[src/rtl/hs32_decode.sv]
// hs32_decode: decode stage between fetch and hs32_alu.
//   Latency: an accepted word appears on the out_* fields on the next cycle when
//   the output register is free. Backpressure: a 2-entry skid buffer means
//   in_ready depends only on registered state, never combinationally on out_ready.
// Optional feature macro: HS32_DEC_FAULT_EN (illegal majors raise fault instead
//   of decoding as NOP).
// Ports:
//   clk, reset (sync, active-high), flush (sync pipeline flush)
//   in_valid / in_ready / in_instr        : fetch-side handshake and word
//   out_valid / out_ready                 : execute-side handshake
//   aluop, rd, rm, rn, imm16, imm5        : decoded fields (raw slices)
//   use_imm, use_shamt, reg_we, fault     : decoded controls
module hs32_decode (
  input  logic        clk,
  input  logic        reset,
  input  logic        flush,
  input  logic        in_valid,
  output logic        in_ready,
  input  logic [31:0] in_instr,
  output logic        out_valid,
  input  logic        out_ready,
  output logic [2:0]  aluop,
  output logic [3:0]  rd,
  output logic [3:0]  rm,
  output logic [3:0]  rn,
  output logic [15:0] imm16,
  output logic [15:0] imm5,
  output logic        use_imm,
  output logic        use_shamt,
  output logic        reg_we,
  output logic        fault
);

  typedef struct packed {
    logic [2:0]  aluop;
    logic [3:0]  rd;
    logic [3:0]  rm;
    logic [3:0]  rn;
    logic [15:0] imm16;
    logic [15:0] imm5;
    logic        use_imm;
    logic        use_shamt;
    logic        reg_we;
    logic        fault;
  } bundle_t;

  typedef enum logic [1:0] {S_EMPTY, S_ONE, S_TWO} state_t;

  state_t  state_q, state_d;
  bundle_t or_q, or_d;   // output register, drives out_*
  bundle_t sr_q, sr_d;   // skid register, one extra bundle
  bundle_t dec;

  logic xfer_in, xfer_out;

  // Bit 24 is reserved and intentionally ignored.
  logic unused_rsvd;
  assign unused_rsvd = in_instr[24];

  // Combinational decode of the incoming word.
  always_comb begin
    dec           = '0;
    dec.aluop     = in_instr[27:25];
    dec.rd        = in_instr[23:20];
    dec.rm        = in_instr[19:16];
    dec.rn        = in_instr[15:12];
    dec.imm16     = in_instr[15:0];
    dec.imm5      = {11'b0, in_instr[11:7]};
    case (in_instr[31:28])
      4'h0: dec.aluop = 3'd0;
      4'h1: dec.reg_we = 1'b1;
      4'h2: begin
        dec.reg_we  = 1'b1;
        dec.use_imm = 1'b1;
      end
      4'h3: begin
        dec.reg_we    = 1'b1;
        dec.use_shamt = 1'b1;
      end
      default: begin
`ifdef HS32_DEC_FAULT_EN
        dec.fault = 1'b1;
`else
        dec.aluop = 3'd0;
`endif
      end
    endcase
  end

  // Both handshake flags come straight from the state register.
  assign in_ready  = (state_q != S_TWO);
  assign out_valid = (state_q != S_EMPTY);
  assign xfer_in   = in_valid & in_ready;
  assign xfer_out  = out_valid & out_ready;

  always_comb begin
    state_d = state_q;
    or_d    = or_q;
    sr_d    = sr_q;
    case (state_q)
      S_EMPTY: begin
        if (xfer_in) begin
          or_d    = dec;
          state_d = S_ONE;
        end
      end
      S_ONE: begin
        if (xfer_in && xfer_out) begin
          or_d = dec;
        end else if (xfer_in) begin
          sr_d    = dec;
          state_d = S_TWO;
        end else if (xfer_out) begin
          state_d = S_EMPTY;
        end
      end
      S_TWO: begin
        if (xfer_out) begin
          or_d    = sr_q;
          state_d = S_ONE;
        end
      end
      default: state_d = S_EMPTY;
    endcase
    // Flush discards everything, including any handshake in this cycle.
    if (flush) begin
      state_d = S_EMPTY;
    end
  end

  always_ff @(posedge clk) begin
    if (reset) begin
      state_q <= S_EMPTY;
      or_q    <= '0;
      sr_q    <= '0;
    end else begin
      state_q <= state_d;
      or_q    <= or_d;
      sr_q    <= sr_d;
    end
  end

  assign aluop     = or_q.aluop;
  assign rd        = or_q.rd;
  assign rm        = or_q.rm;
  assign rn        = or_q.rn;
  assign imm16     = or_q.imm16;
  assign imm5      = or_q.imm5;
  assign use_imm   = or_q.use_imm;
  assign use_shamt = or_q.use_shamt;
  assign reg_we    = or_q.reg_we;
  // Constant 0 unless HS32_DEC_FAULT_EN lets the decoder set it.
  assign fault     = or_q.fault;

endmodule

[config.mk]
export PLATFORM = asap7
export DESIGN_NAME = hs32_decode
export DESIGN_NICKNAME = d
export VERILOG_FILES = /design/src/rtl/hs32_decode.sv
export SDC_FILE = /design/constraint.sdc
export NUM_CORES = 1
export LEC_CHECK = 0
export ABC_AREA = 1
export CAP_MARGIN = 5
export CORE_ASPECT_RATIO = 0.7
export CORE_MARGIN = 3
export CORE_UTILIZATION = 55
export CORNER = BC
export CTS_CLUSTER_SIZE = 28
export DETAILED_ROUTE_END_ITERATION = 8
export DONT_BUFFER_PORTS = 1
export PLACE_DENSITY = 0.77
export SYNTH_ARGS = -nofsm -noshare
export SYNTH_HDL_FRONTEND = slang
export SYNTH_SLANG_ARGS = --single-unit
export TNS_END_PERCENT = 10
[constraint.sdc]
# times in ps, capacitances in fF
create_clock -name clk -period 180 [get_ports clk]
set_input_delay 9 -clock clk [delete_from_list [all_inputs] [get_ports clk]]
set_output_delay 9 -clock clk [all_outputs]
set_load 2 [all_outputs]
# Word level (Yosys, flattened, before mapping)

Index checks and enable logic that the tools add are counted.
Widths: inputs -> output; s select.

Add/sub/neg operators: 0
$mul: 0
Divide/modulo/power cells: 0
Magnitude comparators: 0
Equality and inequality tests: 11
Shift operators: 0
Multiplexer cells: 14
Bitwise gates (word level): 3
Reductions and logical operators: 9

Operator list:

| cell               | count |
|---|---|
| $mux 51            | 3 |
| $pmux 51 s3        | 1 |
| $mux 2             | 5 |
| $ne 2x2->1 const B | 5 |
| $eq 4x2->1 const B | 2 |
| $reduce_and 4->1   | 2 |
| $pmux 2 s3         | 1 |
| $eq 4x1->1 const B | 1 |
| $mux 1             | 3 |
| $mux 3             | 1 |
| $ne 3x3->1 const B | 1 |
| $reduce_and 3->1   | 1 |
| $reduce_bool 3->1  | 1 |
| $reduce_or 3->1    | 1 |
| $and 1x1->1        | 2 |
| $eq 2x1->1 const B | 1 |
| $eq 2x2->1 const B | 1 |
| $logic_not 2->1    | 1 |
| $reduce_bool 2->1  | 1 |
| $reduce_or 2->1    | 1 |
| $logic_and 1x1->1  | 1 |
| $not 1->1          | 1 |

Register bits: 92
Latch bits: 0
Bits in writable memories: 0
ROM bits: 0
Input bits: 37
Output and inout bits: 53
Logic and storage cells: 57
Memories kept: 0

# Longest topological paths before layout

Gate-level depths: netlist of run 1.

Depth in word-level cells: 6
Gate-level depth with buffers: 7
Depth with buffers taken out: 6

# Worst setup path after synthesis of run 1

OpenSTA, ideal clock, no wires.

Kind: flip-flop to flip-flop
From: register state_q[1]
To: register sr_q[1] (netlist bit)
Setup time: 15.2 ps
Arrival: 151.0 ps
Required time: 164.8 ps
Slack: 13.9 ps
Cell stages (with the launch flop): 7
Buffers on the path: 2
Period minus slack after synthesis: 166.1 ps
Path through: DFFHQNx1 -> NAND2x1 -> INVx1 -> NAND2x1 -> BUFx4f -> BUFx3 -> OA21x2

Word-level cells in the longest chain between the ends: 5
Elaborated cells on any way between the ends: 8
Those cells by class: 2 x eq/ne; 3 x bitwise; 3 x reduce/logical

Ends and longest elaborated chain:

| item                                                   | line   | source |
|---|---|---|
| start, declared                                        | 49     | `state_t state_q, state_d;` |
| start signal, assigned                                 | 137    | `state_q <= state_d;` |
| $ne 2x2->1 / $reduce_bool 2->1 (equally long branches) | 91, 92 |  |
| $and 1x1->1 (on tied branches)                         | 93, 94 |  |
| $logic_and 1x1->1                                      | 108    | `if (xfer_in && xfer_out) begin` |
| $not 1->1 (no line)                                    | -      |  |
| $reduce_and 3->1 (no line) *                           | -      |  |
| end signal, assigned                                   | 139    | `sr_q <= sr_d;` |
| end, declared                                          | 51     | `bundle_t sr_q, sr_d;` |

Every way passes the cells marked *; elsewhere a longest branch is shown, timed or not.
A chain may end at the register's enable or synchronous reset.

# Worst setup path in the final report of run 1

From: register state_q[1]
To: register or_q (netlist bit imm16[8])

Word-level cells in the longest chain between the ends: 5
Elaborated cells on any way between the ends: 14
Those cells by class: 6 x eq/ne; 1 x mux; 2 x bitwise; 5 x reduce/logical

Ends and longest elaborated chain:

| item                                                   | line   | source |
|---|---|---|
| $ne 2x2->1 / $reduce_bool 2->1 (equally long branches) | 91, 92 |  |
| $and 1x1->1 (on tied branches)                         | 93, 94 |  |
| $logic_and 1x1->1                                      | 108    |  |
| $ne 2x2->1 (no line)                                   | -      |  |
| $reduce_and 4->1 (no line)                             | -      |  |
| end signal, assigned                                   | 138    | `or_q <= or_d;` |
| end, declared                                          | 50     | `bundle_t or_q, or_d;` |

Parallel ways exist; a longest one is shown, timed or not.

==> run metrics, run 1 <==
Rows=27; clk buf depth=2; Area growth, synth to finish=20.4%; Clock Latency Late Sink=46 ps; CTS clock-pin slew for the worst setup and hold paths=16 ps; die area=230 µm²; io pins=90; first-pass GRT wire length=1.54 mm; yosys warns=1; core region area=79.1 µm²; HP Class=input pin to flip-flop; drt pass-1 iters=4; Starting Density=0.577; power per cell area=21900 mW/mm²; vias=3175; worst r2r src=state_q[1]; clk sinks=62; M2 Track Usage GR=0.0901; Fin. Hold Viols=0; Routed Wire Length=1.00 mm; Iteration-0 DRC Markers=104; Max Cap Violations=0; worst flop-to-flop path endpoint=imm16[8]; Seq/Total Area, Yosys=0.396; GRT Resource Usage Total=0.0536; number of vias per cell=6.25; vias in the first global route=3055; DRT antenna net count=0; post-synth cell types=18; Final period util=0.982; fin util=0.695; Setup Crit Path Kind=flip-flop to flip-flop; hold path depth=4; commonest non-fill, non-tap cells in the layout=110 x BUFx2, 62 x AOI21x1, 60 x DFFHQNx1; max-slew violations=0; Worst Skew=2.69 ps; clock buffer count from CTS=9; Data required, critical path=219 ps; Nets=486; outcome=completed; Die Y=13.6 µm; Simple-Gate Fraction of Synth Area=0.120; Post-DP HPWL=675 µm; Slew @ Worst Pin=155 ps; most common cell after layout, fill and taps aside=BUFx2; share of cells above drive strength 1=0.430; Worst R2R Setup Slack=3 ps; Syn Inst Count=355; Worst Setup Start Kind=flip-flop; ANT cells=0; grt total ovfl=0; final setup TNS=0 ps; area share of fa/ha/maj cells after synthesis=0; Pleak=31.9 nW; GPL Wtd Cong=0.520; Mapped Avg Cell Area=0.129 µm²; Fmax=5660 MHz; grt peak-use layer=M3; CTS tree=built; maximum vdd drop=13300 µV; xor/xnor share of the synthesized area=0; critical path capture point=imm16[8]; pin count of the biggest net entering global routing=41; DRC errors left=0; compound-cell area share of the yosys netlist=0.360; grt M3 use=0.103; Critical path origin=state_q[1]; endpoints failing setup=0; GR Layer Usage M4=0.0474; Die Wd=16.9 µm; max_slew headroom=0.515; RSZ-0062 raised after global routing=no; H-tree depth=3; CTS Root Cell=BUFx4; Crit path arrival time=216 ps; mapped cell area=45.6 µm²; crit end category=flip-flop; Worst Path Max Fanout=40; drt wl/cell=1.97 µm; Period minus WS final=177 ps; flops & latches, synth=62; main combinational cell family by area after synthesis=compound AO/OA/AOI/OAI gates; Port Buffers=0; worst-case reg-to-reg path depth=6
-- critical path, cell delays in order, from the launching register on --
cell	delay, ps
DFFHQNx2	53
INVx2	14
NAND2x2	11
BUFx10	23
OA21x2	29
AOI21x1	9
BUFx2	15
-- cell usage after synthesis --
library cell   n  area [µm²]
AND3x1         3       0.262
OAI21x1       30        3.50
INVx1         36        1.57
AO21x1         3       0.262
NAND2x1       34        2.97
NAND2x2        1       0.146
BUFx6f         3       0.437
INVx2          3       0.175
OA21x2        52        5.31
NOR2x1        15        1.31
NAND3x1        5       0.802
TIELOx1        1      0.0437
BUFx4f         3       0.350
DFFHQNx1      62        18.1
OA211x2        1       0.117
AOI21x1       62        7.23
BUFx3          5       0.437
BUFx2         36        2.62
-- through the flow --
stage	cells	setup WS (ps)	area [µm²]	total power, mW	hold WS, ps
3_3_place_gp	384	4.40	45.2	0.741	10.8
4_1_cts	501	1.80	54.4	1.21	-21.3
6_report	508	3.19	55.0	1.21	2.22
2_1_floorplan	366	13.9	46.1	0.752	13.6
5_1_grt	508	0.290	55.0	1.24	0.108
3_5_place_dp	384	3.46	45.2	0.743	12.1
-- kinds of logic (layout without fill, tap and decap cells) --
group           count (synthesis)  count (layout)
flops                          62              62
compound gates                148             148
other cells                     1              12
simple gates                   58              58
buf+inv                        86             174
-- timing repair --
item                                   4_1_cts  5_1_grt
hold buffers                               101        7
resized for setup                            0        3
setup endpoints to repair                    0       15
setup buffers                                0        0
endpoints found under the hold margin       62        5
-- routing by layer --
layer  part of all wire  wire (µm)
M2                 0.32        320
M3                 0.45        448
M4                 0.16        162
M5                0.069         69
M6                    0          0
M7                    0          0
-- cell type report --
cell class	count	area, µm²
sequential	62	18.1
timing repair buffer	119	9.24
multi-input combinational	206	22.0
fill	394	24.2
clock inverter	2	0.146
clock buffer	14	1.65
tap	54	1.57
tie	12	0.525
inverter	39	1.75
-- registers in the layout, indices dropped and copies added, names as in the netlist --
register   flops
state_q        2
imm16         13
aluop          3
use_imm        1
rm             4
use_shamt      1
rd             4
reg_we         1
sr_q          30
rn             3
-- where the power goes --
group / total, mW / switching [mW] / internal (mW)
clock: 0.414 / 0.188 / 0.226
sequential: 0.563 / 0.0111 / 0.552
combinational: 0.228 / 0.134 / 0.0946
total: 1.21 / 0.333 / 0.872
-- how the worst min path moves through the flow --
stage	to	slack, ps	start
floorplan	sr_q[48]	14	in_instr[25]
global placement	reg_we	11	reset
detailed placement	reg_we	12	reset
CTS	state_q[1]	-21	out_ready
global route	sr_q[25]	0.1	in_instr[5]
finish	sr_q[27]	2	in_instr[7]
(Power assumes the default switching activity.)
==> run 2, diff against run 1 <==
- SETUP_SLACK_MARGIN: unset -> 50.0
==> run metrics, run 2 (synthesized netlist as in run 1, its figures left out) <==
outcome=finished with violations; failing checks=hold timing; first-pass GRT wire length=1.54 mm (+0.13%); pin count of the biggest net entering global routing=41 (unchanged); max_slew headroom=0.813 (+0.298); number of vias per cell=6.32 (+1.2%); Fmax=5950 MHz (+5.2%); max-slew violations=0 (unchanged); Largest Register=sr_q; grt total ovfl=0 (unchanged); Critical path origin=state_q[1]; drt pass-1 iters=4 (unchanged); drt wl/cell=2.08 µm (+5.6%); DRC errors left=0 (unchanged); Placed Cells incl. Taps=385 (+0.26%); HP Class=input pin to flip-flop; Routed Wire Length=1.10 mm (+10%); Hold WS=-36.4 ps (-38.6 ps); Crit-path slowest cell=DFFHQNx2; io pins=90 (unchanged); Worst Skew=2.53 ps (-0.159 ps); Final period util=0.934 (-0.0483); Non-Filler Instances=529 (+4.1%); Tot Pwr=1.18 mW (-2.2%); CTS tree=built; Worst Path Max Fanout=20 (-50%); Slew @ Worst Pin=59.8 ps (-95.4 ps); Port Buffers=0 (unchanged); Fin. Hold Viols=32 (+32); worst-path cell chain=INVx2, NAND2x2, BUFx6f, BUFx3, BUFx10, OA21x2, AOI21x1; number of flip-flops in the largest register=30 (unchanged); Nets=507 (+4.3%); DRT antenna net count=0 (unchanged); Area growth, synth to finish=27.3%; Setup Crit Path Kind=flip-flop to flip-flop; Die Wd=16.9 µm (unchanged); core region area=79.1 µm² (unchanged); vias in the first global route=3031 (-0.79%); Worst Setup Start Kind=flip-flop; clock buffer count from CTS=9 (unchanged); Rows=27 (unchanged); crit end category=flip-flop; Iteration-0 DRC Markers=75 (-28%); GPL Wtd Cong=0.521 (+0.13%); fin util=0.734 (+0.0394); CTS Root Cell=BUFx4; endpoints failing setup=0 (unchanged); final setup TNS=0 ps (unchanged); worst r2r src=state_q[1]; Period minus WS final=168 ps (-8.70 ps); GRT Resource Usage Total=0.0532 (-0.000347); Pleak=35.8 nW (+12%); share of cells above drive strength 1=0.472 (+0.0421); Crit path arrival time=203 ps (-13 ps); commonest non-fill, non-tap cells in the layout=107 x BUFx2, 62 x AOI21x1, 60 x DFFHQNx1; power per cell area=20300 mW/mm² (-7.5%); Max Cap Violations=0 (unchanged); CTS clock-pin slew for the worst setup and hold paths=15 ps (about the same); H-tree depth=3 (unchanged); Data required, critical path=215 ps (-4 ps); maximum vdd drop=12700 µV (-4.5%); Clock Latency Late Sink=45 ps (about the same); die area=230 µm² (unchanged); max incr delay on CP=49 ps (-4 ps); RSZ-0062 raised after global routing=yes; clk sinks=62 (unchanged); clk buf depth=2 (unchanged); Starting Density=0.577 (unchanged); vias=3345 (+5.4%); most common cell after layout, fill and taps aside=BUFx2; hold wc startpoint=reset; Post-DP HPWL=693 µm (+2.5%); ANT cells=0 (unchanged); Die Y=13.6 µm (unchanged)
-- run 2: changes by cell type in the layout (fill, tap and decap cells not counted), moves of 2 or more --
cell,delta
INVx3,-2
BUFx3,+15
NOR2x2,+7
NOR2x1,-7
BUFx6f,+3
BUFx2,-3
BUFx4f,+5
BUFx12,-2
-- run 2: worst paths after layout --
kind / to / slack, ps / depth (start not counted)
setup reg to reg: imm16[0] / 12 / 7
setup / recovery: imm16[0] / 12 / 7
hold / removal: reg_we / -36 / 1
hold reg to reg: sr_q[50] / 47 / 2
-- run 2: critical path: cells and delay by family (launching register included) --
family	cells	cell delay, ps
buffers and inverters	4	63
flip-flops	1	49
AO/OA/AOI/OAI	2	30
AND/OR/NAND/NOR	1	11
-- run 2: stage by stage --
stage / cell area, µm² / setup WS (ps)
floorplan: 46.6 / 23.7
global placement: 45.3 / 7.75
detailed placement: 45.3 / 5.87
CTS: 55.0 / 11.8
global route: 58.1 / 8.37
finish: 58.1 / 11.9
-- run 2: power breakdown --
group          internal (mW)  total, mW  leakage (nW)  switching, mW
sequential             0.552      0.563          10.2         0.0112
clock                  0.187      0.367          1.12          0.180
combinational          0.113      0.249          24.5          0.136
total                  0.852       1.18          35.8          0.327
-- run 2: final cells by class --
cell class	instances	area, µm²
well taps	54	1.57
inverters	39	1.84
multi-input cells	206	22.4
repair buffers	140	12.0
flip-flops and latches	62	18.1
fillers	391	21.0
tie cells	12	0.525
clock buffers	16	1.56
-- run 2: layer usage --
metal / routed length (µm) / track usage / vias up
M1: - / - / 1356
M2: 363 / 0.0959 / 1745
M3: 497 / 0.0973 / 169
M4: 157 / 0.0445 / 75
M5: 80 / 0.0251 / 0
M6: 0 / 0 / 0
M7: 0 / 0 / -
-- run 2: timing repair --
item,in CTS,in global routing
hold buffers,102,1
hold endpoints to repair,62,33
cloned,1,6
gates resized for setup,5,24
endpoints found under the setup margin,63,63
pin swaps,1,4
setup buffers,3,15
==> run 3, diff against run 2 <==
- CTS_BUF_LIST: unset -> BUFx8_ASAP7_75t_R
==> run metrics, run 3 (synthesized netlist as in run 1, its figures left out) <==
outcome=finished with violations; failing checks=hold timing; Tot Pwr=1.30 mW (+11%); Die Y=13.6 µm (unchanged); most common cell after layout, fill and taps aside=BUFx2; max-slew violations=0 (unchanged); CTS Hold Buffers Added=93 (-8.8%); first-pass GRT wire length=1.58 mm (+2.3%); ANT cells=0 (unchanged); Placed Cells incl. Taps=385 (unchanged); Setup Crit Path Kind=flip-flop to flip-flop; Iteration-0 DRC Markers=35 (-53%); GRT Resource Usage Total=0.0548 (+0.00160); Port Buffers=0 (unchanged); Largest Register=sr_q; Slew @ Worst Pin=58.0 ps (-1.81 ps); Critical path origin=state_q[1]; HP Class=input pin to flip-flop; share of cells above drive strength 1=0.433 (-0.0390); CTS clock-pin slew for the worst setup and hold paths=11 ps (-5 ps); die area=230 µm² (unchanged); crit end category=flip-flop; Nets=492 (-3.0%); power per cell area=22800 mW/mm² (+12%); Worst Path Max Fanout=11 (-45%); clk buf depth=2 (unchanged); number of vias per cell=6.25 (-1.2%); M4 WL post-DR=153 µm (-2.5%); Max Cap Violations=0 (unchanged); DRC errors left=0 (unchanged); worst r2r src=state_q[1]; Data required, critical path=209 ps (-6 ps); Worst Setup Start Kind=flip-flop; CTS tree=built; Die Wd=16.9 µm (unchanged); Worst Skew=1.68 ps (-0.850 ps); max_slew headroom=0.819 (+0.00564); Fin. Hold Viols=31 (-3.1%); RSZ-0062 raised after global routing=yes; vias in the first global route=3027 (-0.13%); grt total ovfl=0 (unchanged); CTS Root Cell=BUFx8; routed wl M3=439 µm (-12%); H-tree depth=3 (unchanged); Crit path arrival time=189 ps (-14 ps); endpoints failing setup=0 (unchanged); clk sinks=62 (unchanged); io pins=90 (unchanged); Hold WS=-28.9 ps (+7.55 ps); commonest non-fill, non-tap cells in the layout=93 x BUFx2, 62 x AOI21x1, 60 x DFFHQNx1; maximum vdd drop=11500 µV (-9.3%); GPL Wtd Cong=0.521 (unchanged); M2 WL=343 µm (-5.5%); DRT antenna net count=0 (unchanged); drt pass-1 iters=4 (unchanged); final setup TNS=0 ps (unchanged); vias=3211 (-4.0%); drt wl/cell=1.98 µm (-4.8%); # fillers=398 (+1.8%); Rows=27 (unchanged); Area growth, synth to finish=25.2%; Non-Filler Instances=514 (-2.8%); Fmax=6240 MHz (+4.9%); Final period util=0.890 (-0.0439); number of flip-flops in the largest register=30 (unchanged); Routed Wire Length=1.02 mm (-7.5%); Starting Density=0.577 (unchanged); clock buffer count from CTS=9 (unchanged); Post-DP HPWL=693 µm (unchanged); Clock Latency Late Sink=40 ps (-6 ps); hold wc startpoint=reset; pin count of the biggest net entering global routing=41 (unchanged); Pleak=34.2 nW (-4.3%); core region area=79.1 µm² (unchanged); Period minus WS final=160 ps (-7.90 ps)
run 3: cell count changes in the layout (fill, tap and decap cells not counted), moves of 4 or more:
| cell | delta |
|---|---|
| BUFx6f | -4 |
| BUFx4 | -9 |
| NOR2x1 | +5 |
| INVx1 | +4 |
| BUFx8 | +11 |
| NOR2x2 | -5 |
| BUFx2 | -14 |
run 3: final cells by class:
cell class | count | area, µm² | share of cell area
clock buffers | 12 | 2.10 | 0.0367
clock inverters | 4 | 0.175 | 0.00306
inverters | 39 | 1.84 | 0.0322
multi-input cells | 206 | 22.1 | 0.387
flip-flops and latches | 62 | 18.1 | 0.317
well taps | 54 | 1.57 | 0.0276
tie cells | 12 | 0.525 | 0.00919
repair buffers | 125 | 10.7 | 0.188
run 3: timing repair:
action                                 4_1_cts  5_1_grt
setup buffers                               10        6
gates resized for setup                     21        2
cloned                                       4        0
pin swaps                                    2        0
endpoints found under the hold margin       62       31
setup endpoints to repair                   63       63
run 3: stage by stage:
| stage | hold slack (ps) | setup slack [ps] | util | cell area (µm²) |
|---|---|---|---|---|
| CTS | -31.3 | 21.4 | 0.713 | 56.4 |
| global route | -31.6 | 12.9 | 0.722 | 57.1 |
| floorplan | 13.6 | 23.7 | - | 46.6 |
| finish | -28.9 | 19.8 | 0.722 | 57.1 |
| detailed placement | 11.6 | 5.87 | 0.573 | 45.3 |
| global placement | 11.3 | 7.75 | 0.573 | 45.3 |
run 3: path summary, 6_finish.rpt:
check	to	slack, ps	cells after the start
setup reg to reg	imm16[0]	20	7
hold reg to reg	sr_q[50]	47	2
setup / recovery	imm16[0]	20	7
hold / removal	reg_we	-29	1
run 3: report_power, final:
part	internal [mW]	switching, mW	leakage, nW	total (mW)
clock	0.304	0.191	1.89	0.495
sequential	0.555	0.0110	10.2	0.566
combinational	0.110	0.132	22.2	0.243
total	0.969	0.334	34.2	1.30
run 3: metal layers:
layer | vias up | part of all wire | track usage
M1 | 1326 | - | -
M2 | 1651 | 0.34 | 0.100
M3 | 164 | 0.43 | 0.100
M4 | 70 | 0.15 | 0.0446
M5 | 0 | 0.081 | 0.0256
M6 | 0 | 0 | 0
M7 | - | 0 | 0
run 3: critical path, stage by stage (launching register included):
cell and delay (ps):
DFFHQNx2 49, INVx2 11, NAND2x2 14, AOI21x1 13, BUFx6f 19, BUFx12f 16
BUFx4f 16, AOI21x1 8
